This design was run with a modified .lib file in place of the original IHP SG13G2 PDK's. Gate delays, capacitances and power were changed (see the excerpt below), so these are not the results of the original IHP SG13G2. The PDK's .lef, .gds and wire RC files are unchanged.

## config.mk

```make
export PLATFORM = ihp-sg13g2
export DESIGN_NAME = hazard_ctrl
export DESIGN_NICKNAME = d
export VERILOG_FILES = /design/src/rtl/hazard_ctrl.sv
export SDC_FILE = /design/constraint.sdc
export NUM_CORES = 1
export LEC_CHECK = 0
export BUFFER_PORTS_ARGS = -buffer_cell sg13g2_buf_2
export CAP_MARGIN = 15
export CORE_ASPECT_RATIO = 0.8
export CORE_MARGIN = 22
export CORE_UTILIZATION = 35
export CTS_BUF_LIST = sg13g2_buf_8
export CTS_CLUSTER_DIAMETER = 30
export CTS_CLUSTER_SIZE = 8
export DETAILED_ROUTE_END_ITERATION = 8
export LIB_FILES = /design/modified/sg13g2_stdcell_typ_1p20V_25C.lib
export SYNTH_ARGS = -nofsm -noshare
export SYNTH_HDL_FRONTEND = slang
export SYNTH_SLANG_ARGS = --single-unit
```

## constraint.sdc

```tcl
create_clock -name clk -period 1.36 [get_ports clk]
set_input_delay 0.136 -clock clk [delete_from_list [all_inputs] [get_ports clk]]
set_output_delay 0.136 -clock clk [all_outputs]
set_load 0.005 [all_outputs]
```

## src/rtl/hazard_ctrl.sv

```systemverilog
// Pipeline hazard and stall controller for the 5-stage RISC-V core.
// It produces the EX-stage operand forwarding selects. It detects load-use
// hazards and control-flow flushes, and freezes the pipeline while the data
// memory inserts wait states. If the memory keeps the pipeline frozen too
// long, a timeout FSM latches a sticky fault that only reset clears.
// Saturating counters record stall cycles and taken-control flushes.
module hazard_ctrl #(
    parameter int CNT_W       = 16,
    parameter int MEM_TIMEOUT = 8,
    parameter int TO_W        = 4
) (
    input  logic             clk,
    input  logic             reset,
    input  logic [4:0]       Rs1D,
    input  logic [4:0]       Rs2D,
    input  logic [4:0]       Rs1E,
    input  logic [4:0]       Rs2E,
    input  logic [4:0]       RdE,
    input  logic [4:0]       RdM,
    input  logic [4:0]       RdW,
    input  logic [1:0]       ResultSrcE,
    input  logic             RegWriteM,
    input  logic             RegWriteW,
    input  logic             PCSrcE,
    input  logic             MemReqM,
    input  logic             MemAckM,
    output logic [1:0]       ForwardAE,
    output logic [1:0]       ForwardBE,
    output logic             StallF,
    output logic             StallD,
    output logic             StallE,
    output logic             StallM,
    output logic             FlushD,
    output logic             FlushE,
    output logic             FlushW,
    output logic             MemErr,
    output logic [CNT_W-1:0] StallCycles,
    output logic [CNT_W-1:0] FlushCount
);

    // States of the data-memory wait tracker.
    typedef enum logic [1:0] {
        IDLE  = 2'b00,
        WAIT  = 2'b01,
        ERROR = 2'b10
    } mem_state_t;

    // Encodings of the EX operand mux select.
    localparam logic [1:0] FWD_RF  = 2'b00;
    localparam logic [1:0] FWD_WB  = 2'b01;
    localparam logic [1:0] FWD_MEM = 2'b10;

    // A ResultSrcE value of 01 marks the instruction in Execute as a load.
    localparam logic [1:0] RESULT_LOAD = 2'b01;

    localparam logic [TO_W-1:0]  WAIT_LAST = TO_W'(MEM_TIMEOUT - 1);
    localparam logic [CNT_W-1:0] CNT_MAX   = {CNT_W{1'b1}};

    mem_state_t      state;
    mem_state_t      state_next;
    logic [TO_W-1:0] wait_cnt;
    logic [TO_W-1:0] wait_cnt_next;
    logic            mem_err_q;
    logic            mem_err_next;

    logic            lw_stall;
    logic            mem_stall;
    logic            any_stall;
    logic            branch_flush;

    // Hazard detection. A load in Execute whose destination feeds either
    // Decode source cannot forward in time, so Decode must wait a cycle.
    // Writes to x0 are ignored because x0 is hard-wired to zero. A pending
    // memory access that is not acknowledged this cycle freezes the pipeline.
    // Once the fault is latched, the frozen state comes from ERROR and no
    // longer from the handshake.
    always_comb begin
        lw_stall  = (ResultSrcE == RESULT_LOAD) && (RdE != 5'd0) &&
                    ((RdE == Rs1D) || (RdE == Rs2D));
        mem_stall = (state != ERROR) && MemReqM && !MemAckM;
    end

    // Forwarding selects for both EX operands. The Memory stage holds the
    // youngest result, so it takes priority over Writeback. During reset the
    // muxes fall back to the register file so nothing stale is injected.
    always_comb begin
        ForwardAE = FWD_RF;
        ForwardBE = FWD_RF;
        if (!reset) begin
            if (RegWriteM && (RdM != 5'd0) && (RdM == Rs1E)) begin
                ForwardAE = FWD_MEM;
            end else if (RegWriteW && (RdW != 5'd0) && (RdW == Rs1E)) begin
                ForwardAE = FWD_WB;
            end
            if (RegWriteM && (RdM != 5'd0) && (RdM == Rs2E)) begin
                ForwardBE = FWD_MEM;
            end else if (RegWriteW && (RdW != 5'd0) && (RdW == Rs2E)) begin
                ForwardBE = FWD_WB;
            end
        end
    end

    // Next-state logic of the memory wait tracker. The counter holds the
    // number of stalled edges already taken. When the last allowed stalled
    // cycle still sees no acknowledge, the FSM latches the fault instead of
    // waiting any longer.
    always_comb begin
        state_next    = state;
        wait_cnt_next = wait_cnt;
        mem_err_next  = mem_err_q;
        unique case (state)
            IDLE: begin
                if (mem_stall) begin
                    state_next    = WAIT;
                    wait_cnt_next = TO_W'(1);
                end
            end
            WAIT: begin
                if (!mem_stall) begin
                    state_next    = IDLE;
                    wait_cnt_next = '0;
                end else if (wait_cnt == WAIT_LAST) begin
                    state_next   = ERROR;
                    mem_err_next = 1'b1;
                end else begin
                    wait_cnt_next = wait_cnt + TO_W'(1);
                end
            end
            ERROR: begin
                state_next   = ERROR;
                mem_err_next = 1'b1;
            end
            default: begin
                state_next    = IDLE;
                wait_cnt_next = '0;
            end
        endcase
    end

    // State register of the memory wait tracker. Reset returns it to IDLE
    // from any state, including mid-wait and ERROR, and clears the fault.
    always_ff @(posedge clk) begin
        if (reset) begin
            state     <= IDLE;
            wait_cnt  <= '0;
            mem_err_q <= 1'b0;
        end else begin
            state     <= state_next;
            wait_cnt  <= wait_cnt_next;
            mem_err_q <= mem_err_next;
        end
    end

    // Pipeline control outputs in priority order: reset, latched fault,
    // memory wait, then normal hazards. A fault or a memory wait freezes
    // every stage and bubbles Writeback so no instruction retires twice.
    // Decode and Execute are not flushed while frozen, so a pending branch
    // or load-use in Execute takes effect in the first cycle after release.
    always_comb begin
        StallF = 1'b0;
        StallD = 1'b0;
        StallE = 1'b0;
        StallM = 1'b0;
        FlushD = 1'b0;
        FlushE = 1'b0;
        FlushW = 1'b0;
        if (reset) begin
            FlushD = 1'b1;
            FlushE = 1'b1;
            FlushW = 1'b1;
        end else if ((state == ERROR) || mem_stall) begin
            StallF = 1'b1;
            StallD = 1'b1;
            StallE = 1'b1;
            StallM = 1'b1;
            FlushW = 1'b1;
        end else begin
            StallF = lw_stall;
            StallD = lw_stall;
            FlushD = PCSrcE;
            FlushE = lw_stall | PCSrcE;
        end
    end

    // Event qualifiers for the performance counters. A control flush counts
    // only when the branch really flushes Decode, not during reset or while
    // the pipeline is frozen.
    always_comb begin
        any_stall    = StallF | StallD | StallE | StallM;
        branch_flush = FlushD && !reset;
    end

    // Performance counters. They saturate at all-ones rather than wrapping,
    // so a large reading is never mistaken for a small one.
    always_ff @(posedge clk) begin
        if (reset) begin
            StallCycles <= '0;
            FlushCount  <= '0;
        end else begin
            if (any_stall && (StallCycles != CNT_MAX)) begin
                StallCycles <= StallCycles + CNT_W'(1);
            end
            if (branch_flush && (FlushCount != CNT_MAX)) begin
                FlushCount <= FlushCount + CNT_W'(1);
            end
        end
    end

    // The fault flag seen by software is the latched fault bit.
    always_comb begin
        MemErr = mem_err_q;
    end

endmodule

```

## ihp-sg13g2_excerpts/config.mk

```make
# Some lines of ihp-sg13g2/config.mk
# A value set with ?= is a default, which the design's own settings replace.
export DONT_USE_CELLS += \
sg13g2_lgcp_1 \
sg13g2_sighold \
sg13g2_slgcp_1 \
sg13g2_dfrbp_2
export CORE_MARGIN ?= 17.5
export PLACE_DENSITY ?= 0.65
export MIN_ROUTING_LAYER    ?= Metal2
export MAX_ROUTING_LAYER    ?= Metal5
```

## ihp-sg13g2_excerpts/tech.lef

```lef
# Some lines of ihp-sg13g2/lef/sg13g2_tech.lef
LAYER Metal1
  TYPE ROUTING ;
  DIRECTION HORIZONTAL ;
  PITCH 0.42 ;
  WIDTH 0.16 ;
END Metal1
LAYER Metal2
  TYPE ROUTING ;
  DIRECTION VERTICAL ;
  PITCH 0.48 ;
  WIDTH 0.20 ;
END Metal2
LAYER Metal3
  TYPE ROUTING ;
  DIRECTION HORIZONTAL ;
  PITCH 0.42 ;
  WIDTH 0.20 ;
END Metal3
LAYER Metal4
  TYPE ROUTING ;
  DIRECTION VERTICAL ;
  PITCH 0.48 ;
  WIDTH 0.20 ;
END Metal4
LAYER Metal5
  TYPE ROUTING ;
  DIRECTION HORIZONTAL ;
  PITCH 0.42 ;
  WIDTH 0.20 ;
END Metal5
# Some lines of ihp-sg13g2/lef/sg13g2_stdcell.lef
SITE CoreSite
  CLASS CORE ;
  SIZE 0.48 BY 3.78 ;
END CoreSite
```

## ihp-sg13g2_excerpts/setRC.tcl

```tcl
# Some lines of ihp-sg13g2/setRC.tcl
# Resistance in kohm and capacitance in pF, per um of wire. Final timing uses extracted values instead.
set_layer_rc -layer Metal2 -resistance 2.53519E-03 -capacitance 1.69121E-04
set_layer_rc -layer Metal3 -resistance 1.54329E-03 -capacitance 1.82832E-04
set_layer_rc -layer Metal4 -resistance 6.31424E-04 -capacitance 1.66454E-04
set_layer_rc -layer Metal5 -resistance 6.84051E-04 -capacitance 8.57431E-05
set_wire_rc -signal -resistance 2.07259E-03 -capacitance 1.73072E-04
set_wire_rc -clock -resistance 2.48603E-03 -capacitance 1.44812E-04
```

## ihp-sg13g2_excerpts/modified/cells.lib

```liberty
/* modified .lib (not the original values) */
/* An excerpt, not the whole library; the values are the modified ones that the flow read. Cells:
   for some kinds of gate, the type with the most total area after synthesis of run 1. Some cells of
   the worst setup path after layout of run 1 are included. Delay tables are given for some arcs of
   that path, cut to the rows and columns near its slews and loads. Where several tables fit an
   arc's edges, the slowest sets its delay; tables that set no delay on this path are left out. The
   other tables are samples, cut to their first index points. Everything else is left out. */
/* /design/modified/sg13g2_stdcell_typ_1p20V_25C.lib (modified) */
library (sg13g2_stdcell_typ_1p20V_25C) {
  delay_model : table_lookup;
  capacitive_load_unit (1,pf);
  leakage_power_unit : "1pW";
  time_unit : "1ns";
  voltage_unit : "1V";
  input_threshold_pct_fall : 50;
  input_threshold_pct_rise : 50;
  nom_voltage : 1.2;
  output_threshold_pct_fall : 50;
  output_threshold_pct_rise : 50;
  slew_lower_threshold_pct_fall : 20;
  slew_lower_threshold_pct_rise : 20;
  slew_upper_threshold_pct_fall : 80;
  slew_upper_threshold_pct_rise : 80;
  power_lut_template (POWER_7x7ds1) {
    variable_1 : input_transition_time;
    variable_2 : total_output_net_capacitance;
  }
  lu_table_template (TIMING_DELAY_7x7ds1) {
    variable_1 : input_net_transition;
    variable_2 : total_output_net_capacitance;
  }
  power_lut_template (passive_POWER_7x1ds1) {
    variable_1 : input_transition_time;
  }
  cell (sg13g2_a21oi_1) {
    area : 9.072;
    cell_leakage_power : 105.319;
    pin (Y) {
      direction : "output";
      function : "!((A1*A2)+B1)";
      max_capacitance : 0.3;
    }
    pin (A1) {
      direction : "input";
      capacitance : 0.00295364;
      rise_capacitance : 0.0029262;
      fall_capacitance : 0.00298108;
    }
    pin (A2) {
      direction : "input";
      capacitance : 0.0029885;
      rise_capacitance : 0.0030339;
      fall_capacitance : 0.0029431;
    }
    pin (B1) {
      direction : "input";
      capacitance : 0.00282072;
      rise_capacitance : 0.00288982;
      fall_capacitance : 0.00275163;
    }
  }
  cell (sg13g2_a221oi_1) {
    area : 14.5152;
    pin (Y) {
      direction : "output";
      function : "!((A1*A2)+(B1*B2)+C1)";
      max_capacitance : 0.3;
      timing () {
        related_pin : "C1";
        timing_sense : negative_unate;
        timing_type : combinational;
        when : "(!A1 * !A2 * B1 * !B2)";
        cell_fall (TIMING_DELAY_7x7ds1) {
          index_1 ("0.0186, 0.0966, 0.174");
          index_2 ("0.001, 0.0234, 0.039");
          values ( \
            "0.0229012, 0.0697598, 0.101307", \
            "0.045724, 0.11215, 0.146224", \
            "0.0580517, 0.144096, 0.183931" \
          );
        }
      }
    }
    pin (A1) {
      direction : "input";
      capacitance : 0.00290722;
      rise_capacitance : 0.00288242;
      fall_capacitance : 0.00293201;
    }
    pin (A2) {
      direction : "input";
      capacitance : 0.00294242;
      rise_capacitance : 0.00298974;
      fall_capacitance : 0.00289511;
    }
    pin (B1) {
      direction : "input";
      capacitance : 0.00286604;
      rise_capacitance : 0.00285789;
      fall_capacitance : 0.00287419;
    }
    pin (B2) {
      direction : "input";
      capacitance : 0.00296018;
      rise_capacitance : 0.00302354;
      fall_capacitance : 0.00289682;
    }
    pin (C1) {
      direction : "input";
      capacitance : 0.00279878;
      rise_capacitance : 0.0028747;
      fall_capacitance : 0.00272286;
    }
  }
  cell (sg13g2_and2_1) {
    area : 9.072;
    cell_leakage_power : 188.526;
    pin (X) {
      direction : "output";
      function : "(A*B)";
      max_capacitance : 0.3;
      timing () {
        related_pin : "A";
        timing_sense : positive_unate;
        timing_type : combinational;
        cell_rise (TIMING_DELAY_7x7ds1) {
          index_1 ("0.0186, 0.0966");
          index_2 ("0.001, 0.0234, 0.039");
          values ( \
            "0.0576788, 0.117521, 0.155543", \
            "0.0856839, 0.146373, 0.184329" \
          );
        }
      }
    }
    pin (A) {
      direction : "input";
      capacitance : 0.00246628;
      rise_capacitance : 0.00246804;
      fall_capacitance : 0.00246452;
    }
    pin (B) {
      direction : "input";
      capacitance : 0.00246004;
      rise_capacitance : 0.00251181;
      fall_capacitance : 0.00240826;
    }
  }
  cell (sg13g2_buf_8) {
    area : 23.5872;
    cell_leakage_power : 595.713;
    pin (X) {
      direction : "output";
      function : "A";
      max_capacitance : 2.4;
      timing () {
        related_pin : "A";
        timing_sense : positive_unate;
        timing_type : combinational;
        cell_fall (TIMING_DELAY_7x7ds1) {
          index_1 ("0.0186, 0.0966, 0.174, 0.3294");
          index_2 ("0.001, 0.1872, 0.312");
          values ( \
            "0.0762794, 0.155587, 0.198805", \
            "0.12124, 0.202011, 0.245302", \
            "0.151174, 0.234563, 0.277873", \
            "0.194416, 0.28372, 0.327102" \
          );
        }
      }
    }
    pin (A) {
      direction : "input";
      capacitance : 0.00591039;
      rise_capacitance : 0.00600911;
      fall_capacitance : 0.00581168;
    }
  }
  cell (sg13g2_dfrbpq_1) {
    area : 48.9888;
    cell_leakage_power : 326.73;
    pin (Q) {
      direction : "output";
      function : "IQ";
      max_capacitance : 0.3;
    }
    pin (CLK) {
      direction : "input";
      capacitance : 0.00235423;
      rise_capacitance : 0.00252395;
      fall_capacitance : 0.00215622;
      internal_power () {
        rise_power (passive_POWER_7x1ds1) {
          index_1 ("0.0186, 0.0966, 0.174");
          values ( \
            "0.010384, 0.0100209, 0.0100457" \
          );
        }
      }
    }
    pin (D) {
      direction : "input";
      capacitance : 0.00120668;
      rise_capacitance : 0.0011981;
      fall_capacitance : 0.00121526;
    }
    pin (RESET_B) {
      direction : "input";
      capacitance : 0.00432366;
      rise_capacitance : 0.0043321;
      fall_capacitance : 0.00431662;
    }
    ff (IQ,IQN) {
      clear : "RESET_B'";
      clocked_on : "CLK";
      next_state : "D";
    }
  }
  cell (sg13g2_dfrbpq_2) {
    area : 50.8032;
    pin (Q) {
      direction : "output";
      function : "IQ";
      max_capacitance : 0.6;
      timing () {
        related_pin : "CLK";
        timing_sense : non_unate;
        timing_type : rising_edge;
        cell_fall (TIMING_DELAY_7x7ds1) {
          index_1 ("0.0186, 0.0966");
          index_2 ("0.001, 0.0468");
          values ( \
            "0.205159, 0.281878", \
            "0.251379, 0.328009" \
          );
        }
      }
    }
    pin (CLK) {
      direction : "input";
      capacitance : 0.0023622;
      rise_capacitance : 0.00253221;
      fall_capacitance : 0.00216385;
    }
    pin (D) {
      direction : "input";
      capacitance : 0.00120979;
      rise_capacitance : 0.00120133;
      fall_capacitance : 0.00121825;
    }
    pin (RESET_B) {
      direction : "input";
      capacitance : 0.00436111;
      rise_capacitance : 0.00436992;
      fall_capacitance : 0.00435378;
    }
    ff (IQ,IQN) {
      clear : "RESET_B'";
      clocked_on : "CLK";
      next_state : "D";
    }
  }
  cell (sg13g2_inv_1) {
    area : 5.4432;
    cell_leakage_power : 51.0326;
    pin (Y) {
      direction : "output";
      function : "!(A)";
      max_capacitance : 0.3;
      timing () {
        related_pin : "A";
        timing_sense : negative_unate;
        timing_type : combinational;
        cell_rise (TIMING_DELAY_7x7ds1) {
          index_1 ("0.0186, 0.0966, 0.174");
          index_2 ("0.001, 0.0234");
          values ( \
            "0.0178913, 0.0738603", \
            "0.0346551, 0.11082", \
            "0.0430296, 0.140096" \
          );
        }
      }
    }
    pin (A) {
      direction : "input";
      capacitance : 0.00260938;
      rise_capacitance : 0.00265647;
      fall_capacitance : 0.0025623;
    }
  }
  cell (sg13g2_mux2_1) {
    area : 18.144;
    cell_leakage_power : 199.535;
    pin (X) {
      direction : "output";
      function : "(!S*A0)+(S*A1)";
      max_capacitance : 0.3;
      timing () {
        related_pin : "A0";
        timing_sense : positive_unate;
        timing_type : combinational;
        cell_rise (TIMING_DELAY_7x7ds1) {
          index_1 ("0.0186, 0.0966, 0.174");
          index_2 ("0.001, 0.0234, 0.039");
          values ( \
            "0.0847611, 0.160528, 0.208152", \
            "0.122863, 0.198986, 0.246714", \
            "0.14879, 0.225872, 0.273753" \
          );
        }
      }
    }
    pin (A0) {
      direction : "input";
      capacitance : 0.00183516;
      rise_capacitance : 0.00186319;
      fall_capacitance : 0.00180713;
    }
    pin (A1) {
      direction : "input";
      capacitance : 0.00190384;
      rise_capacitance : 0.00193175;
      fall_capacitance : 0.00187593;
    }
    pin (S) {
      direction : "input";
      capacitance : 0.0033332;
      rise_capacitance : 0.00336375;
      fall_capacitance : 0.00330266;
    }
  }
  cell (sg13g2_nand2_1) {
    area : 7.2576;
    cell_leakage_power : 79.6207;
    pin (Y) {
      direction : "output";
      function : "!(A*B)";
      max_capacitance : 0.3;
    }
    pin (A) {
      direction : "input";
      capacitance : 0.00274163;
      rise_capacitance : 0.00278126;
      fall_capacitance : 0.00270201;
    }
    pin (B) {
      direction : "input";
      capacitance : 0.00282921;
      rise_capacitance : 0.00294123;
      fall_capacitance : 0.00271719;
    }
  }
  cell (sg13g2_nand2b_2) {
    area : 14.5152;
    pin (Y) {
      direction : "output";
      function : "!(!A_N*B)";
      max_capacitance : 0.6;
      timing () {
        related_pin : "A_N";
        timing_sense : positive_unate;
        timing_type : combinational;
        cell_fall (TIMING_DELAY_7x7ds1) {
          index_1 ("0.0186, 0.0966");
          index_2 ("0.001, 0.0468");
          values ( \
            "0.121268, 0.271056", \
            "0.176237, 0.326349" \
          );
        }
      }
    }
    pin (A_N) {
      direction : "input";
      capacitance : 0.0020897;
      rise_capacitance : 0.00212049;
      fall_capacitance : 0.00205892;
    }
    pin (B) {
      direction : "input";
      capacitance : 0.00533488;
      rise_capacitance : 0.00542296;
      fall_capacitance : 0.00524679;
    }
  }
  cell (sg13g2_nor2_1) {
    area : 7.2576;
    cell_leakage_power : 113.605;
    pin (Y) {
      direction : "output";
      function : "!(A+B)";
      max_capacitance : 0.3;
      timing () {
        related_pin : "A";
        timing_sense : negative_unate;
        timing_type : combinational;
        cell_rise (TIMING_DELAY_7x7ds1) {
          index_1 ("0.0186, 0.0966, 0.174");
          index_2 ("0.001, 0.0234");
          values ( \
            "0.0348168, 0.143521", \
            "0.0544568, 0.169353", \
            "0.0651284, 0.191893" \
          );
        }
      }
      internal_power () {
        related_pin : "B";
        rise_power (POWER_7x7ds1) {
          index_1 ("0.0186, 0.0966, 0.174");
          index_2 ("0.001, 0.0234");
          values ( \
            "0.00229732, 0.00272701", \
            "0.00221153, 0.00246651", \
            "0.00237001, 0.00244376" \
          );
        }
      }
    }
    pin (A) {
      direction : "input";
      capacitance : 0.00252376;
      rise_capacitance : 0.00250011;
      fall_capacitance : 0.00254742;
    }
    pin (B) {
      direction : "input";
      capacitance : 0.00242282;
      rise_capacitance : 0.002484;
      fall_capacitance : 0.00236163;
    }
  }
  cell (sg13g2_o21ai_1) {
    area : 9.072;
    cell_leakage_power : 169.698;
    pin (Y) {
      direction : "output";
      function : "!((A1+A2)*B1)";
      max_capacitance : 0.3;
      timing () {
        related_pin : "A1";
        timing_sense : negative_unate;
        timing_type : combinational;
        cell_rise (TIMING_DELAY_7x7ds1) {
          index_1 ("0.0186, 0.0966, 0.174");
          index_2 ("0.001, 0.0234, 0.039");
          values ( \
            "0.0909044, 0.304133, 0.450138", \
            "0.129674, 0.348204, 0.494594", \
            "0.154882, 0.38592, 0.532847" \
          );
        }
      }
    }
    pin (A1) {
      direction : "input";
      capacitance : 0.00222522;
      rise_capacitance : 0.00228636;
      fall_capacitance : 0.00216409;
    }
    pin (A2) {
      direction : "input";
      capacitance : 0.0022048;
      rise_capacitance : 0.00232818;
      fall_capacitance : 0.00208142;
    }
    pin (B1) {
      direction : "input";
      capacitance : 0.00211836;
      rise_capacitance : 0.00217775;
      fall_capacitance : 0.00205896;
    }
  }
  cell (sg13g2_or3_2) {
    area : 14.5152;
    cell_leakage_power : 204.462;
    pin (X) {
      direction : "output";
      function : "(A+B+C)";
      max_capacitance : 0.6;
      timing () {
        related_pin : "C";
        timing_sense : positive_unate;
        timing_type : combinational;
        cell_fall (TIMING_DELAY_7x7ds1) {
          index_1 ("0.0186, 0.0966");
          index_2 ("0.001, 0.0468");
          values ( \
            "0.19571, 0.316882", \
            "0.235312, 0.356229" \
          );
        }
      }
    }
    pin (A) {
      direction : "input";
      capacitance : 0.00235298;
      rise_capacitance : 0.00236052;
      fall_capacitance : 0.00234542;
    }
    pin (B) {
      direction : "input";
      capacitance : 0.0022946;
      rise_capacitance : 0.00232626;
      fall_capacitance : 0.00226294;
    }
    pin (C) {
      direction : "input";
      capacitance : 0.00218101;
      rise_capacitance : 0.00227045;
      fall_capacitance : 0.00209156;
    }
  }
  cell (sg13g2_tiehi) {
    area : 7.2576;
    cell_leakage_power : 37.1623;
    pin (L_HI) {
      direction : "output";
      function : "1";
    }
  }
  cell (sg13g2_xor2_1) {
    area : 14.5152;
    cell_leakage_power : 127.524;
    pin (X) {
      direction : "output";
      function : "(A^B)";
      max_capacitance : 0.3;
      timing () {
        related_pin : "A";
        timing_sense : non_unate;
        timing_type : combinational;
        cell_rise (TIMING_DELAY_7x7ds1) {
          index_1 ("0.0186, 0.0966");
          index_2 ("0.001, 0.0234");
          values ( \
            "0.0692969, 0.224987", \
            "0.103061, 0.264045" \
          );
        }
      }
      internal_power () {
        related_pin : "B";
        rise_power (POWER_7x7ds1) {
          index_1 ("0.0186, 0.0966, 0.174");
          index_2 ("0.001, 0.0234");
          values ( \
            "0.00541773, 0.0050985", \
            "0.00488642, 0.0048441", \
            "0.00476775, 0.0047839" \
          );
        }
      }
    }
    pin (A) {
      direction : "input";
      capacitance : 0.00442386;
      rise_capacitance : 0.00447651;
      fall_capacitance : 0.0043712;
    }
    pin (B) {
      direction : "input";
      capacitance : 0.00395442;
      rise_capacitance : 0.00401691;
      fall_capacitance : 0.00389193;
    }
  }
}
```

The following results are with the modified .lib, not the original.
Word-level counts from Yosys, hierarchy flattened
Cells that the tools add are included.
W data, S select, Z words.
{ "totals": {"reg_bits": 39, "output_inout_bits": 44, "elab_cells": 81} }
{ "classes": {"add_sub_neg": 3, "eq_ne": 18, "n_mux": 26, "bitwise_logic": 4, "n_reduce_logical": 25} }
{ "ops": {"columns": ["operator", "count"], "rows": [
  ["$add A16 B1 Y16 const B", 2],
  ["$ne A16 B16 Y1 const B", 2],
  ["$eq A5 B5 Y1", 6],
  ["$reduce_bool A5 Y1", 3],
  ["$mux W2", 7],
  ["$logic_and A1 B1 Y1", 13],
  ["$mux W1", 13],
  ["$mux W4", 3],
  ["$pmux W4 S3", 1],
  ["$ne A2 B2 Y1 const B", 4],
  ["$ne A3 B3 Y1 const B", 2],
  ["$pmux W2 S3", 1],
  ["$reduce_and A3 Y1", 2],
  ["$add A4 B1 Y4 const B", 1],
  ["$eq A2 B1 Y1 const B", 2],
  ["$eq A4 B3 Y1 const B", 1],
  ["$or A1 B1 Y1", 3],
  ["$eq A2 B2 Y1 const B", 1],
  ["$logic_not A1 Y1", 2],
  ["$logic_not A2 Y1", 1],
  ["$logic_or A1 B1 Y1", 2],
  ["$pmux W1 S2", 1],
  ["$reduce_and A2 Y1", 1],
  ["$reduce_bool A2 Y1", 1],
  ["$not A1 Y1", 1]
]} }

Depth between registers and ports, before layout
Gate-level depths: netlist of run 1.
{ "depth": {"depth_word": 9, "ltp_mapped": 8, "mapped_depth_nobuf": 6} }

Worst setup path before layout of run 1
Ideal clock, no wire load.
{ "synth_path": {"path_kind": "register to register", "startpoint": "register StallCycles[1]", "endpoint": "register StallCycles[12]", "arrival_time_ns": 1.166, "t_required_ns": 1.214, "setup_slack_ns": 0.049, "path_stages_with_launch": 8, "synth_period_minus_slack_ns": 1.311, "cell_sequence": "dfrbpq_1 nand4_1 nor4_1 a22oi_1 nand2b_2 buf_8 nor3_1 mux2_1"} }
{ "synth_between": {"elab_chain_len": 2, "elab_cells_between_ends": 3, "classes_between": "add/sub (1); eq/ne (1); reduce/logical (1)"} }
{ "synth_lines": {"columns": ["element", "line_no", "rtl"], "rows": [
  ["start, declared", "37", "output logic [CNT_W-1:0] StallCycles,"],
  ["start signal, assigned", "201", "StallCycles <= StallCycles + CNT_W'(1);"],
  ["branches (longest 2 deep; another with $add A16 B1 Y16)", null, null]
]} }
Parallel ways; which one is timed is not known.
A chain may end at the register's enable or synchronous reset.

Final worst setup path of run 1
{ "layout_path": {"startpoint": "register state[0]", "endpoint": "register StallCycles[2]"} }
{ "layout_between": {"elab_chain_len": 9, "elab_cells_between_ends": 12, "classes_between": "eq/ne (2); mux (4); bitwise (2); reduce/logical (4)"} }
{ "layout_lines": {"columns": ["element", "line_no", "rtl"], "rows": [
  ["start, declared", "59", "mem_state_t state;"],
  ["start signal, assigned", "148", "state <= state_next;"],
  ["$ne A2 B2 Y1", "80", "mem_stall = (state != ERROR) && MemReqM && !MemAckM;"],
  ["$logic_and A1 B1 Y1 (2 in a row)", "80", null],
  ["$logic_or A1 B1 Y1 (*)", "171", "end else if ((state == ERROR) || mem_stall) begin"],
  ["$mux W1", "171", null],
  ["$mux W1", "167", "if (reset) begin"],
  ["$or A1 B1 Y1", "189", "any_stall = StallF | StallD | StallE | StallM;"],
  ["$or A1 B1 Y1 (*)", "189", null],
  ["$logic_and A1 B1 Y1 (*)", "200", "if (any_stall && (StallCycles != CNT_MAX)) begin"]
]} }
Mark *: on every way between the ends. The rest lies on a longest branch, timed or not.

Cells and area after synthesis of run 1, for the excerpt's cell types
{ "synth_cell_usage": {"columns": ["lib_cell", "count", "total_area_um2"], "rows": [
  ["dfrbpq_1", 39, 1910.6],
  ["xor2_1", 25, 362.9],
  ["nor2_1", 39, 283.0],
  ["o21ai_1", 15, 136.1],
  ["nand2_1", 17, 123.4],
  ["a21oi_1", 13, 117.9],
  ["inv_1", 16, 87.1],
  ["and2_1", 8, 72.6],
  ["mux2_1", 4, 72.6],
  ["or3_2", 5, 72.6],
  ["buf_8", 2, 47.2],
  ["a221oi_1", 2, 29.0],
  ["nand2b_2", 2, 29.0],
  ["tiehi", 1, 7.3],
  ["types not in the excerpt (18)", 107, 1186.4],
  ["total", 295, 4537.6]
]} }

Slew, load and delay along the final worst setup path of run 1
Extracted parasitics: loads include the wires, and delays are computed at the effective capacitance, not at the whole load.
{ "layout_path_start": {"path_kind": "register to register", "launch_clk_at_ns": 0.1950} }
{ "layout_path_arcs": {"columns": ["lib_cell", "pins", "edges", "wire_delay_in_ns", "input_transition_ns", "output_load_pF", "cell_delay_ns", "t_out_ns"], "rows": [
  ["dfrbpq_2", "CLK to Q", "rise to fall", 0.0000, 0.0345, 0.0080, 0.2264, 0.4214],
  ["nand2b_2", "A_N to Y", "fall to fall", 0.0001, 0.0327, 0.0144, 0.1749, 0.5964],
  ["nand2_2", "A to Y", "fall to rise", 0.0002, 0.0853, 0.0087, 0.0734, 0.6699],
  ["a221oi_1", "C1 to Y", "rise to fall", 0.0001, 0.0635, 0.0070, 0.0516, 0.7216],
  ["nand2b_2", "A_N to Y", "fall to fall", 0.0001, 0.0888, 0.0254, 0.2504, 0.9721],
  ["buf_8", "A to X", "fall to fall", 0.0002, 0.1417, 0.0345, 0.1533, 1.1256],
  ["or3_2", "C to X", "fall to fall", 0.0007, 0.0389, 0.0044, 0.2149, 1.3412],
  ["a21oi_1", "A2 to Y", "fall to rise", 0.0000, 0.0571, 0.0027, 0.0719, 1.4131]
]} }
{ "layout_path_end": {"arrival_time_ns": 1.4132, "t_required_ns": 1.3970, "setup_slack_ns": -0.0161} }

The following results are with the modified .lib, not the original.
==> metrics.yaml, run 1 <==
antenna_found_initial: 0
drv_cap: 0
drv_fanout: 0
tightest_slew_ns: 0.2418
synth_compound_area_share_pct: 8.232
grt_overflow: 0
clk_latency_ns: 0.20
cts_root_buf: "buf_8"
cts_max_level: 3
p_leak_nw: 278.2
dr.pass1.iters: 4
p_per_area_nw_per_um2: 351.3
synth.area.top_cells: "dfrbpq_1 42%, xor2_1 8.0%, nor2_1 6.2%, xnor2_1 6.1%, nor3_1 3.2%"
synth_top_cell_area_share_pct: 42.11
combPwrFrac_pct: 8.9
layout_setup_ws_ns: -0.01613
die_h_um: 145.8
r2r_start: "state[0]"
yosys.area.top_type: "dfrbpq_1"
cts_hold_buffers: 0
ant_nets: 0
peakVddDrop_uv: 2965
ioPinCount: 88
violations: "setup timing"
final_cell_mix: "94 x buf_2, 56 x buf_1, 39 x tiehi"
tap-cell-count: 0
grt_pass1_vias: 2574
synth_comb_area_leader: "simple AND/OR/NAND/NOR gates"
syn_inst: 295
die_area_um2: 24980
critPathRequiredTime_ns: 1.40
relSlewSlack_pct: 90.36
num_vias: 2530
finalSetupTns_ns: -0.04460
p_total_mw: 2.268
ys_ff_latch: 39
period_minus_slack_ns: 1.376
report.final.setup_viol: 4
syn_avg_cell_area_um2: 15.38
switching_share_pct: 16.80
drive_gt1_share_pct: 28.48
cts_max_path_buffers: 2
regArea_um2: 1912
area_growth_pct: 42.26
wl_mm: 10.83
hold_start: "reset"
cp-end-kind: "register"
start_util_pct: 36.30
cts_tree: "done"
vias_per_cell: 5.184
core_um2: 12500
power.switching_uw: 380.9
grt_max_degree: 9
dpl_worst_slack_ns: -0.1036
status: "finished with violations"
cts.sinks: 39
n_fill_cell: 762
dp_hpwl_mm: 8.864
synthXorXnorAreaFrac_pct: 14.08
fmax_mhz: 726.7
min_period_over_period_pct: 101.2
synth_top_flop_cell: "dfrbpq_1"
io_buffers: 87
min_path_type: "in -> reg"
yosys_warnings: 1
crit_arrival_ns: 1.41
muxShareOfSynthArea_pct: 1.599
startpoint_type: "register"
gp_congestion: 0.5878
seqPwrFrac_pct: 64.9
fp-row-count: 26
grt_use_total_pct: 5.711
syn-cell-area_um2: 4538
rsz0062_at_grt: "yes"
startpoint: "state[0]"
drc: 0
yosysSeqAreaShare_pct: 42.11
multiInputGateArea_um2: 2531
routedWlPerCell_um: 22.19
synth.distinct_cells: 32
final_common_cell: "buf_2"
p_int_mw: 1.886
p_clk_share_pct: 26.2
path_clk_slew_ns: 0.03
grt_pass1_wl_mm: 16.09
fp.dieW_um: 171.3
synthSimpleGateAreaFrac_pct: 28.99
drv_slew: 0
num-nets-final: 533
critPathKind: "reg -> reg"
numCtsBuffers: 9
diodes: 0
critical_path.max_fanout: 8
drt_iter0_markers: 91
clock_skew_ns: 0.004668
hold_viol_final: 0
==> Yosys cell counts (3+ instances only) <==
cell and n:
o21ai_1 15, nand4_1 7, nor2_1 39, nor4_1 12
dfrbpq_1 39, nand3_1 12, or3_2 5, and2_1 8
mux2_1 4, inv_1 16, buf_2 3, a21oi_1 13
nand2b_1 3, nand2_1 17, xnor2_1 19, buf_1 6
xor2_1 25, a22oi_1 6, nor2b_1 5, or4_1 4
nor3_1 16, or3_1 3
==> critical path, stage by stage, from the launching register on <==
cell      delay [ns]
dfrbpq_2        0.23
nand2b_2        0.17
nand2_2         0.07
a221oi_1        0.05
nand2b_2        0.25
buf_8           0.15
or3_2           0.21
a21oi_1         0.07
==> power by group through the flow <==
stage	clock [mW]	sequential [mW]	combinational (mW)
final	0.595	1.47	0.201
after global routing	0.650	1.47	0.224
after CTS	0.614	1.47	0.187
after detailed placement	0	1.49	0.181
after global placement	0	1.49	0.176
after floorplan	0	1.49	0.0979
==> state kept, by name (all words and copies together), names as in the netlist <==
| signal | cells |
|---|---|
| wait_cnt | 4 |
| StallCycles | 16 |
| MemErr | 1 |
| state | 2 |
| FlushCount | 16 |
==> path summary, 6_finish.rpt <==
kind | endpoint | slack [ns] | cells past startpoint
worst min-delay path | StallCycles[8] | 0.15 | 2
worst max register to register | StallCycles[2] | -0.02 | 7
worst min register to register | MemErr | 0.34 | 2
worst max-delay path | StallCycles[2] | -0.02 | 7
==> cells by family after synthesis <==
kind of cell / count (synthesis)
AND/OR/NAND/NOR: 141
AO/OA/AOI/OAI: 38
multiplexers: 4
flip-flops: 39
buffers and inverters: 28
other: 1
XOR/XNOR: 44
==> stage by stage <==
| step | cells | util [%] | instance area [µm²] | hold slack [ns] |
|---|---|---|---|---|
| finish | 488 | 51.64 | 6456 | 0.1484 |
| global placement | 462 | 46.95 | 5870 | 0.3199 |
| detailed placement | 462 | 46.95 | 5870 | 0.3275 |
| global route | 488 | 51.64 | 6456 | 0.1528 |
| CTS | 475 | 49.45 | 6182 | 0.1477 |
| floorplan | 333 | - | 4814 | 0.2700 |
==> final cells by class <==
class / count / area share (%)
Tie cell: 39 / 4.384
Timing Repair Buffer: 157 / 22.06
Sequential cell: 39 / 29.62
Clock inverter: 1 / 0.08432
Multi-Input combinational cell: 227 / 39.21
Clock buffer: 9 / 3.288
Inverter: 16 / 1.349
==> routing by layer <==
metal,vias to the layer above,routed length [µm],GRT usage (%)
Metal2,1103,5354,12.87
Metal4,0,134,0
Metal3,32,5340,10.22
Metal5,-,0,0
Metal1,1395,-,-
==> what timing repair did <==
action                     4_1_cts  5_1_grt
cloned                           0        0
setup buffers                    3       14
resized for setup               11       30
pin swaps                        6       25
setup endpoints to repair       20       34
(Power assumes the default switching activity.)
==> run 2, diff against run 1 <==
--- a/config.mk
+++ b/config.mk
@@ -7,6 +7,8 @@
 export LEC_CHECK = 0
 export BUFFER_PORTS_ARGS = -buffer_cell sg13g2_buf_2
 export CAP_MARGIN = 15
+export CELL_PAD_IN_SITES_DETAIL_PLACEMENT = 1
+export CELL_PAD_IN_SITES_GLOBAL_PLACEMENT = 1
 export CORE_ASPECT_RATIO = 0.8
 export CORE_MARGIN = 22
 export CORE_UTILIZATION = 35
@@ -15,6 +17,7 @@
 export CTS_CLUSTER_SIZE = 8
 export DETAILED_ROUTE_END_ITERATION = 8
 export LIB_FILES = /design/modified/sg13g2_stdcell_typ_1p20V_25C.lib
+export PLACE_DENSITY_LB_ADDON = 0.1
 export SYNTH_ARGS = -nofsm -noshare
 export SYNTH_HDL_FRONTEND = slang
 export SYNTH_SLANG_ARGS = --single-unit
The following results are with the modified .lib, not the original.
==> run 2 against run 1 <==
  * The run now ends clean
  * Core utilization increased by 1.2 points
  * Global-route usage increased by 0.66 points
  * Worst hold slack improved by 0.14 ns
  * First-iteration DRC count decreased by 24%
  * Clock power about the same
  * Sequential share of layout area decreased by 0.58 points
  * Final area increased by 2.3%
  * Critical path depth unchanged
  * Wire length increased by 12%
  * Flip-flop and latch count unchanged
  * Via count about the same
  * Highest routed layer unchanged
==> metrics.yaml, run 2 (same netlist as run 1, synthesis figures left out) <==
status: "finished, final reports clean"
min_period_over_period_pct: 99.10  # -2.1 points
ant_nets: 0  # unchanged
area_growth_pct: 45.50
fmax_mhz: 742.0  # +2.1%
seqPwrFrac_pct: 64.6  # -0.3 points
top_regs: "FlushCount: 16 flops, StallCycles: 16 flops, wait_cnt: 4 flops"
crit_arrival_ns: 1.38  # -0.03 ns
final_core_util_pct: 52.82  # +1.2 points
slowest_stage: "nand2b_2"
start_util_pct: 36.30  # unchanged
ff2ff_setup_slack_ns: 0.01  # +0.03 ns
path_cells: "nand2b_2 > nand2_2 > a221oi_1 > nand2b_2 > buf_2 > or3_2 > a21oi_1"
critPathMostFrequentCell: "nand2b_2"
clk_latency_ns: 0.20  # about the same
r2r_end: "StallCycles[3]"
io_buffers: 87  # unchanged
stdcell_area_um2: 6603  # +2.3%
relSlewSlack_pct: 89.12  # -1.2 points
grt_pass1_vias: 2798  # +8.7%
power.switching_uw: 388.7  # +2.1%
combPwrFrac_pct: 9.2  # +0.3 points
clock_skew_ns: 0.004562  # -0.0001066 ns
drv_fanout: 0  # unchanged
min_to: "state[0]"
drv_slew: 0  # unchanged
wl_mm: 12.09  # +12%
drc: 0  # unchanged
rsz0062_at_grt: "yes"
gp_congestion: 0.5841  # -0.63%
final_common_cell: "buf_2"
critPathRequiredTime_ns: 1.39  # about the same
dpl_worst_slack_ns: -0.1371  # -0.03351 ns
antenna_found_initial: 0  # unchanged
placed_area_um2: 5922  # +0.90%
startpoint_type: "register"
grt_max_degree: 9  # unchanged
cts_root_buf: "buf_8"
num-nets-final: 538  # +0.94%
cts_max_path_buffers: 2  # unchanged
numCtsBuffers: 9  # unchanged
tap-cell-count: 0  # unchanged
dr_wl_metal3_mm: 5.498  # +3.0%
hold_viol_final: 0  # unchanged
min_path_cells: 4  # +2
r2r_cells: 7  # unchanged
diodes: 0  # unchanged
cts.sinks: 39  # unchanged
report.final.setup_viol: 0  # -4
layout_setup_ws_ns: 0.01222  # +0.02835 ns
cp_num_buf_inv: 1  # unchanged
peakVddDrop_uv: 3269  # +10%
max_stage_delay_ns: 0.22  # -0.03 ns
r2r_start: "state[0]"
p_leak_nw: 247.9  # -11%
min_path_type: "in -> reg"
p_per_area_nw_per_um2: 345.4  # -1.7%
vias_per_cell: 5.128  # -1.1%
finalNonFillerCells: 493  # +1.0%
die_area_um2: 24980  # unchanged
metal4_length_um: 45  # -66%
drv_cap: 0  # unchanged
routedWlPerCell_um: 24.53  # +11%
switching_share_pct: 17.04  # +0.25 points
dp_hpwl_mm: 9.842  # +11%
tightest_slew_ns: 0.2727  # +0.03091 ns
critical_path.max_fanout: 6  # -2
fp.dieW_um: 171.3  # unchanged
final_cell_mix: "91 x buf_2, 59 x buf_1, 39 x tiehi"
cts_max_level: 3  # unchanged
cp-end-kind: "register"
cts_tree: "done"
grt_pass1_wl_mm: 18.01  # +12%
metal2Wirelength_mm: 6.549  # +22%
drive_gt1_share_pct: 30.63  # +2.1 points
path_clk_slew_ns: 0.03  # about the same
p_int_mw: 1.892  # +0.28%
num_vias: 2528  # -0.079%
grt_overflow: 0  # unchanged
grt_use_total_pct: 6.369  # +0.66 points
p_clk_share_pct: 26.2  # about the same
p_total_mw: 2.281  # +0.58%
critical_path.top_delay_family: "simple AND/OR/NAND/NOR gates"
fp-row-count: 26  # unchanged
period_minus_slack_ns: 1.348  # -0.02835 ns
drt_iter0_markers: 69  # -24%
dp_cells: 469  # +1.5%
hold_start: "MemReqM"
dr.pass1.iters: 4  # unchanged
critPathKind: "reg -> reg"
ioPinCount: 88  # unchanged
die_h_um: 145.8  # unchanged
core_um2: 12500  # unchanged
cts_hold_buffers: 0  # unchanged
## run 2: final cells by class
type	count	area, µm²
Fill cell	906	5899
Sequential cell	39	1918
Multi-Input combinational cell	227	2569
Timing Repair Buffer	162	1528
Inverter	16	87.09
Tie cell	39	283.0
Clock inverter	1	5.443
Clock buffer	9	212.3
## run 2: repair_timing
item / in CTS / in global routing
setup buffers: 7 / 8
setup endpoints to repair: 19 / 34
cloned: 0 / 0
pin swaps: 11 / 28
gates resized for setup: 12 / 42
## run 2: worst max-delay path by stage
stage | startpoint | end | slack, ns | cells after the start
floorplan | StallCycles[1] | StallCycles[12] | 0.05 | 7
CTS | state[0] | StallCycles[3] | -0.03 | 7
finish | state[0] | StallCycles[3] | 0.01 | 7
global placement | RdE[0] | StallCycles[2] | -0.09 | 8
detailed placement | RdE[0] | StallCycles[2] | -0.14 | 8
global route | state[0] | FlushCount[8] | -0.11 | 8
## run 2: worst min-delay path: stages
cell      delay (ns)
buf_2           0.07
nand2b_2        0.07
buf_1           0.12
nor4_1          0.04
## run 2: metrics by stage
stage | setup TNS [ns] | hold WS (ns)
6_report | 0 | 0.2930
4_1_cts | -0.07507 | 0.2835
2_1_floorplan | 0 | 0.2700
3_5_place_dp | -1.715 | 0.3429
5_1_grt | -1.501 | 0.3130
3_3_place_gp | -0.6014 | 0.3208
## run 2: metal layers
layer   GRT usage [%]  share of wire [%]  vias up
Metal3          10.88                 45       15
Metal2          15.01                 54     1110
Metal5              0                  0        -
Metal4              0               0.37        0
Metal1              -                  -     1403
## run 2: power groups by stage
stage	clock network [mW]	registers [mW]	logic, mW
global route	0.666	1.47	0.235
detailed placement	0	1.49	0.187
CTS	0.629	1.47	0.191
finish	0.598	1.47	0.209
floorplan	0	1.49	0.0979
global placement	0	1.49	0.180
==> run 3, diff against run 2 <==
--- a/config.mk
+++ b/config.mk
@@ -6,7 +6,6 @@
 export NUM_CORES = 1
 export LEC_CHECK = 0
 export BUFFER_PORTS_ARGS = -buffer_cell sg13g2_buf_2
-export CAP_MARGIN = 15
 export CELL_PAD_IN_SITES_DETAIL_PLACEMENT = 1
 export CELL_PAD_IN_SITES_GLOBAL_PLACEMENT = 1
 export CORE_ASPECT_RATIO = 0.8
==> constraint.sdc (replaced) <==
create_clock -name clk -period 1.36 [get_ports clk]
set_input_delay 0.068 -clock clk [delete_from_list [all_inputs] [get_ports clk]]
set_output_delay 0.068 -clock clk [all_outputs]
set_load 0.005 [all_outputs]
The following results are with the modified .lib, not the original.
==> run 3 against run 2 <==
  * Core utilization down 0.55 points
  * Critical endpoint unchanged
  * First-iteration DRC count up 23%
  * The flow now finishes with violations (setup timing)
  * Worst hold slack worse by 0.091 ns
==> metrics.yaml, run 3 (same netlist as run 1, synthesis figures left out) <==
status: "finished with violations"
violations: "setup timing"
dp_hpwl_mm: 9.513  # -3.3%
cts.sinks: 39  # unchanged
critical_path.max_fanout: 3  # -3
diodes: 0  # unchanged
critPathMostFrequentCell: "buf_1"
fmax_mhz: 691.1  # -6.9%
report.final.setup_viol: 4  # +4
startpoint_type: "register"
layout_setup_ws_ns: -0.08694  # -0.09916 ns
relSlewSlack_pct: 89.23  # +0.11 points
ant_nets: 0  # unchanged
min_to: "FlushCount[14]"
drive_gt1_share_pct: 29.61  # -1.0 points
clk_latency_ns: 0.20  # about the same
grt_pass1_vias: 2754  # -1.6%
tap-cell-count: 0  # unchanged
dr_wl_metal3_mm: 5.698  # +3.6%
critPathRequiredTime_ns: 1.40  # about the same
num_vias: 2537  # +0.36%
crit_arrival_ns: 1.49  # +0.11 ns
peakVddDrop_uv: 4542  # +39%
holdWs_ns: 0.2021  # -0.09083 ns
metal2Wirelength_mm: 6.044  # -7.7%
drv_slew: 0  # unchanged
tightest_slew_ns: 0.2701  # -0.002657 ns
cts_max_path_buffers: 2  # unchanged
r2r_end: "StallCycles[3]"
grt_max_degree: 9  # unchanged
drt_iter0_markers: 85  # +23%
grt_use_metal3_pct: 11.01  # +0.13 points
numCtsBuffers: 9  # unchanged
final_core_util_pct: 52.26  # -0.55 points
final_common_cell: "buf_2"
fp.dieW_um: 171.3  # unchanged
min_period_over_period_pct: 106.4  # +7.3 points
fp-row-count: 26  # unchanged
drc: 0  # unchanged
ioPinCount: 88  # unchanged
gp_congestion: 0.5840  # about the same
cts_root_buf: "buf_8"
cts_hold_buffers: 0  # unchanged
path_cells: "buf_1 > buf_1 > buf_1 > buf_1 > buf_1 > buf_1 > buf_1 > buf_1 > buf_2 > or3_2 > a21oi_2"
wl_mm: 11.79  # -2.5%
routedWlPerCell_um: 23.91  # -2.5%
hold_viol_final: 0  # unchanged
slowest_stage: "or3_2"
dpl_worst_slack_ns: -0.07840  # +0.05870 ns
clock_skew_ns: 0.003664  # -0.0008978 ns
grt_overflow: 0  # unchanged
r2r_start: "StallCycles[3]"
stdcell_area_um2: 6534  # -1.0%
hold_start: "reset"
metal4_length_um: 45  # unchanged
r2r_cells: 11  # +4
die_h_um: 145.8  # unchanged
min_path_cells: 4  # unchanged
grt_use_total_pct: 6.257  # -0.11 points
start_util_pct: 36.30  # unchanged
period_minus_slack_ns: 1.447  # +0.09916 ns
top_regs: "FlushCount: 16 flops, StallCycles: 16 flops, wait_cnt: 4 flops"
p_leak_nw: 247.1  # -0.30%
min_path_type: "in -> reg"
cp-end-kind: "register"
max_stage_delay_ns: 0.25  # +0.03 ns
drv_cap: 0  # unchanged
vias_per_cell: 5.146  # +0.36%
path_clk_slew_ns: 0.03  # about the same
dr.pass1.iters: 4  # unchanged
io_buffers: 87  # unchanged
grt_util_metal2_pct: 14.34  # -0.67 points
final_cell_mix: "94 x buf_2, 59 x buf_1, 39 x tiehi"
area_growth_pct: 43.98
grt_use_metal4_pct: 0  # unchanged
core_um2: 12500  # unchanged
rsz0062_at_grt: "yes"
drv_fanout: 0  # unchanged
busiest_layer: "Metal2"
antenna_found_initial: 0  # unchanged
p_per_area_nw_per_um2: 347.7  # +0.66%
cts_max_level: 3  # unchanged
placed_area_um2: 5819  # -1.7%
critPathKind: "reg -> reg"
cts_tree: "done"
num-nets-final: 538  # unchanged
grt_pass1_wl_mm: 17.60  # -2.3%
finalSetupTns_ns: -0.1315  # -0.1315 ns
ff2ff_setup_slack_ns: -0.09  # -0.10 ns
die_area_um2: 24980  # unchanged
==> run 3: cell count changes in the layout (fill, tap and decap cells not counted), moves of 3 or more <==
| cell | delta |
|---|---|
| a21oi_1 | -4 |
| a21oi_2 | +4 |
| buf_2 | +3 |
| buf_8 | -3 |
| dfrbpq_1 | +3 |
| dfrbpq_2 | -3 |
==> run 3: critical path: cells and delay by family, from the launching register on <==
family                 cells  cell delay, ns
buffers and inverters      9            0.76
AND/OR/NAND/NOR            1            0.25
flip-flops                 1            0.22
AO/OA/AOI/OAI              1            0.08
==> run 3: cell type report <==
cell class                      instances  area (µm²)
Clock buffer                            9       212.3
Clock inverter                          1       5.443
Fill cell                             898        5968
Inverter                               16       87.09
Multi-Input combinational cell        227        2549
Sequential cell                        39        1912
Tie cell                               39       283.0
Timing Repair Buffer                  162        1484
==> run 3: power breakdown <==
part	switching, mW	internal (mW)
combinational	0.113	0.0868
sequential	0.00291	1.47
clock	0.273	0.327
total	0.389	1.88
==> run 3: worst max path at each step <==
stage                            endpoint            start  depth (start not counted)
after floorplan           StallCycles[12]   StallCycles[1]                          7
final                      StallCycles[3]   StallCycles[3]                         11
after CTS                  StallCycles[2]         state[0]                          7
after global placement     StallCycles[2]  StallCycles[11]                          7
after detailed placement   StallCycles[2]  StallCycles[11]                          7
after global routing       StallCycles[3]   StallCycles[3]                         11
==> run 3: per-layer routing <==
layer   vias to the layer above  share of wire (%)
Metal4                        0               0.38
Metal1                     1398                  -
Metal2                     1127                 51
Metal3                       12                 48
Metal5                        -                  0
==> run 3: repair_timing <==
item | 4_1_cts | 5_1_grt
pin swaps | 4 | 25
endpoints found under the setup margin | 15 | 32
resized for setup | 11 | 34
gates cloned | 0 | 0
setup buffers | 9 | 20
==> run 3: through the flow <==
| stage | cells | total power [mW] |
|---|---|---|
| 3_3_place_gp | 455 | 1.664 |
| 4_1_cts | 474 | 2.281 |
| 5_1_grt | 493 | 2.352 |
| 3_5_place_dp | 455 | 1.670 |
| 6_report | 493 | 2.272 |
| 2_1_floorplan | 333 | 1.586 |
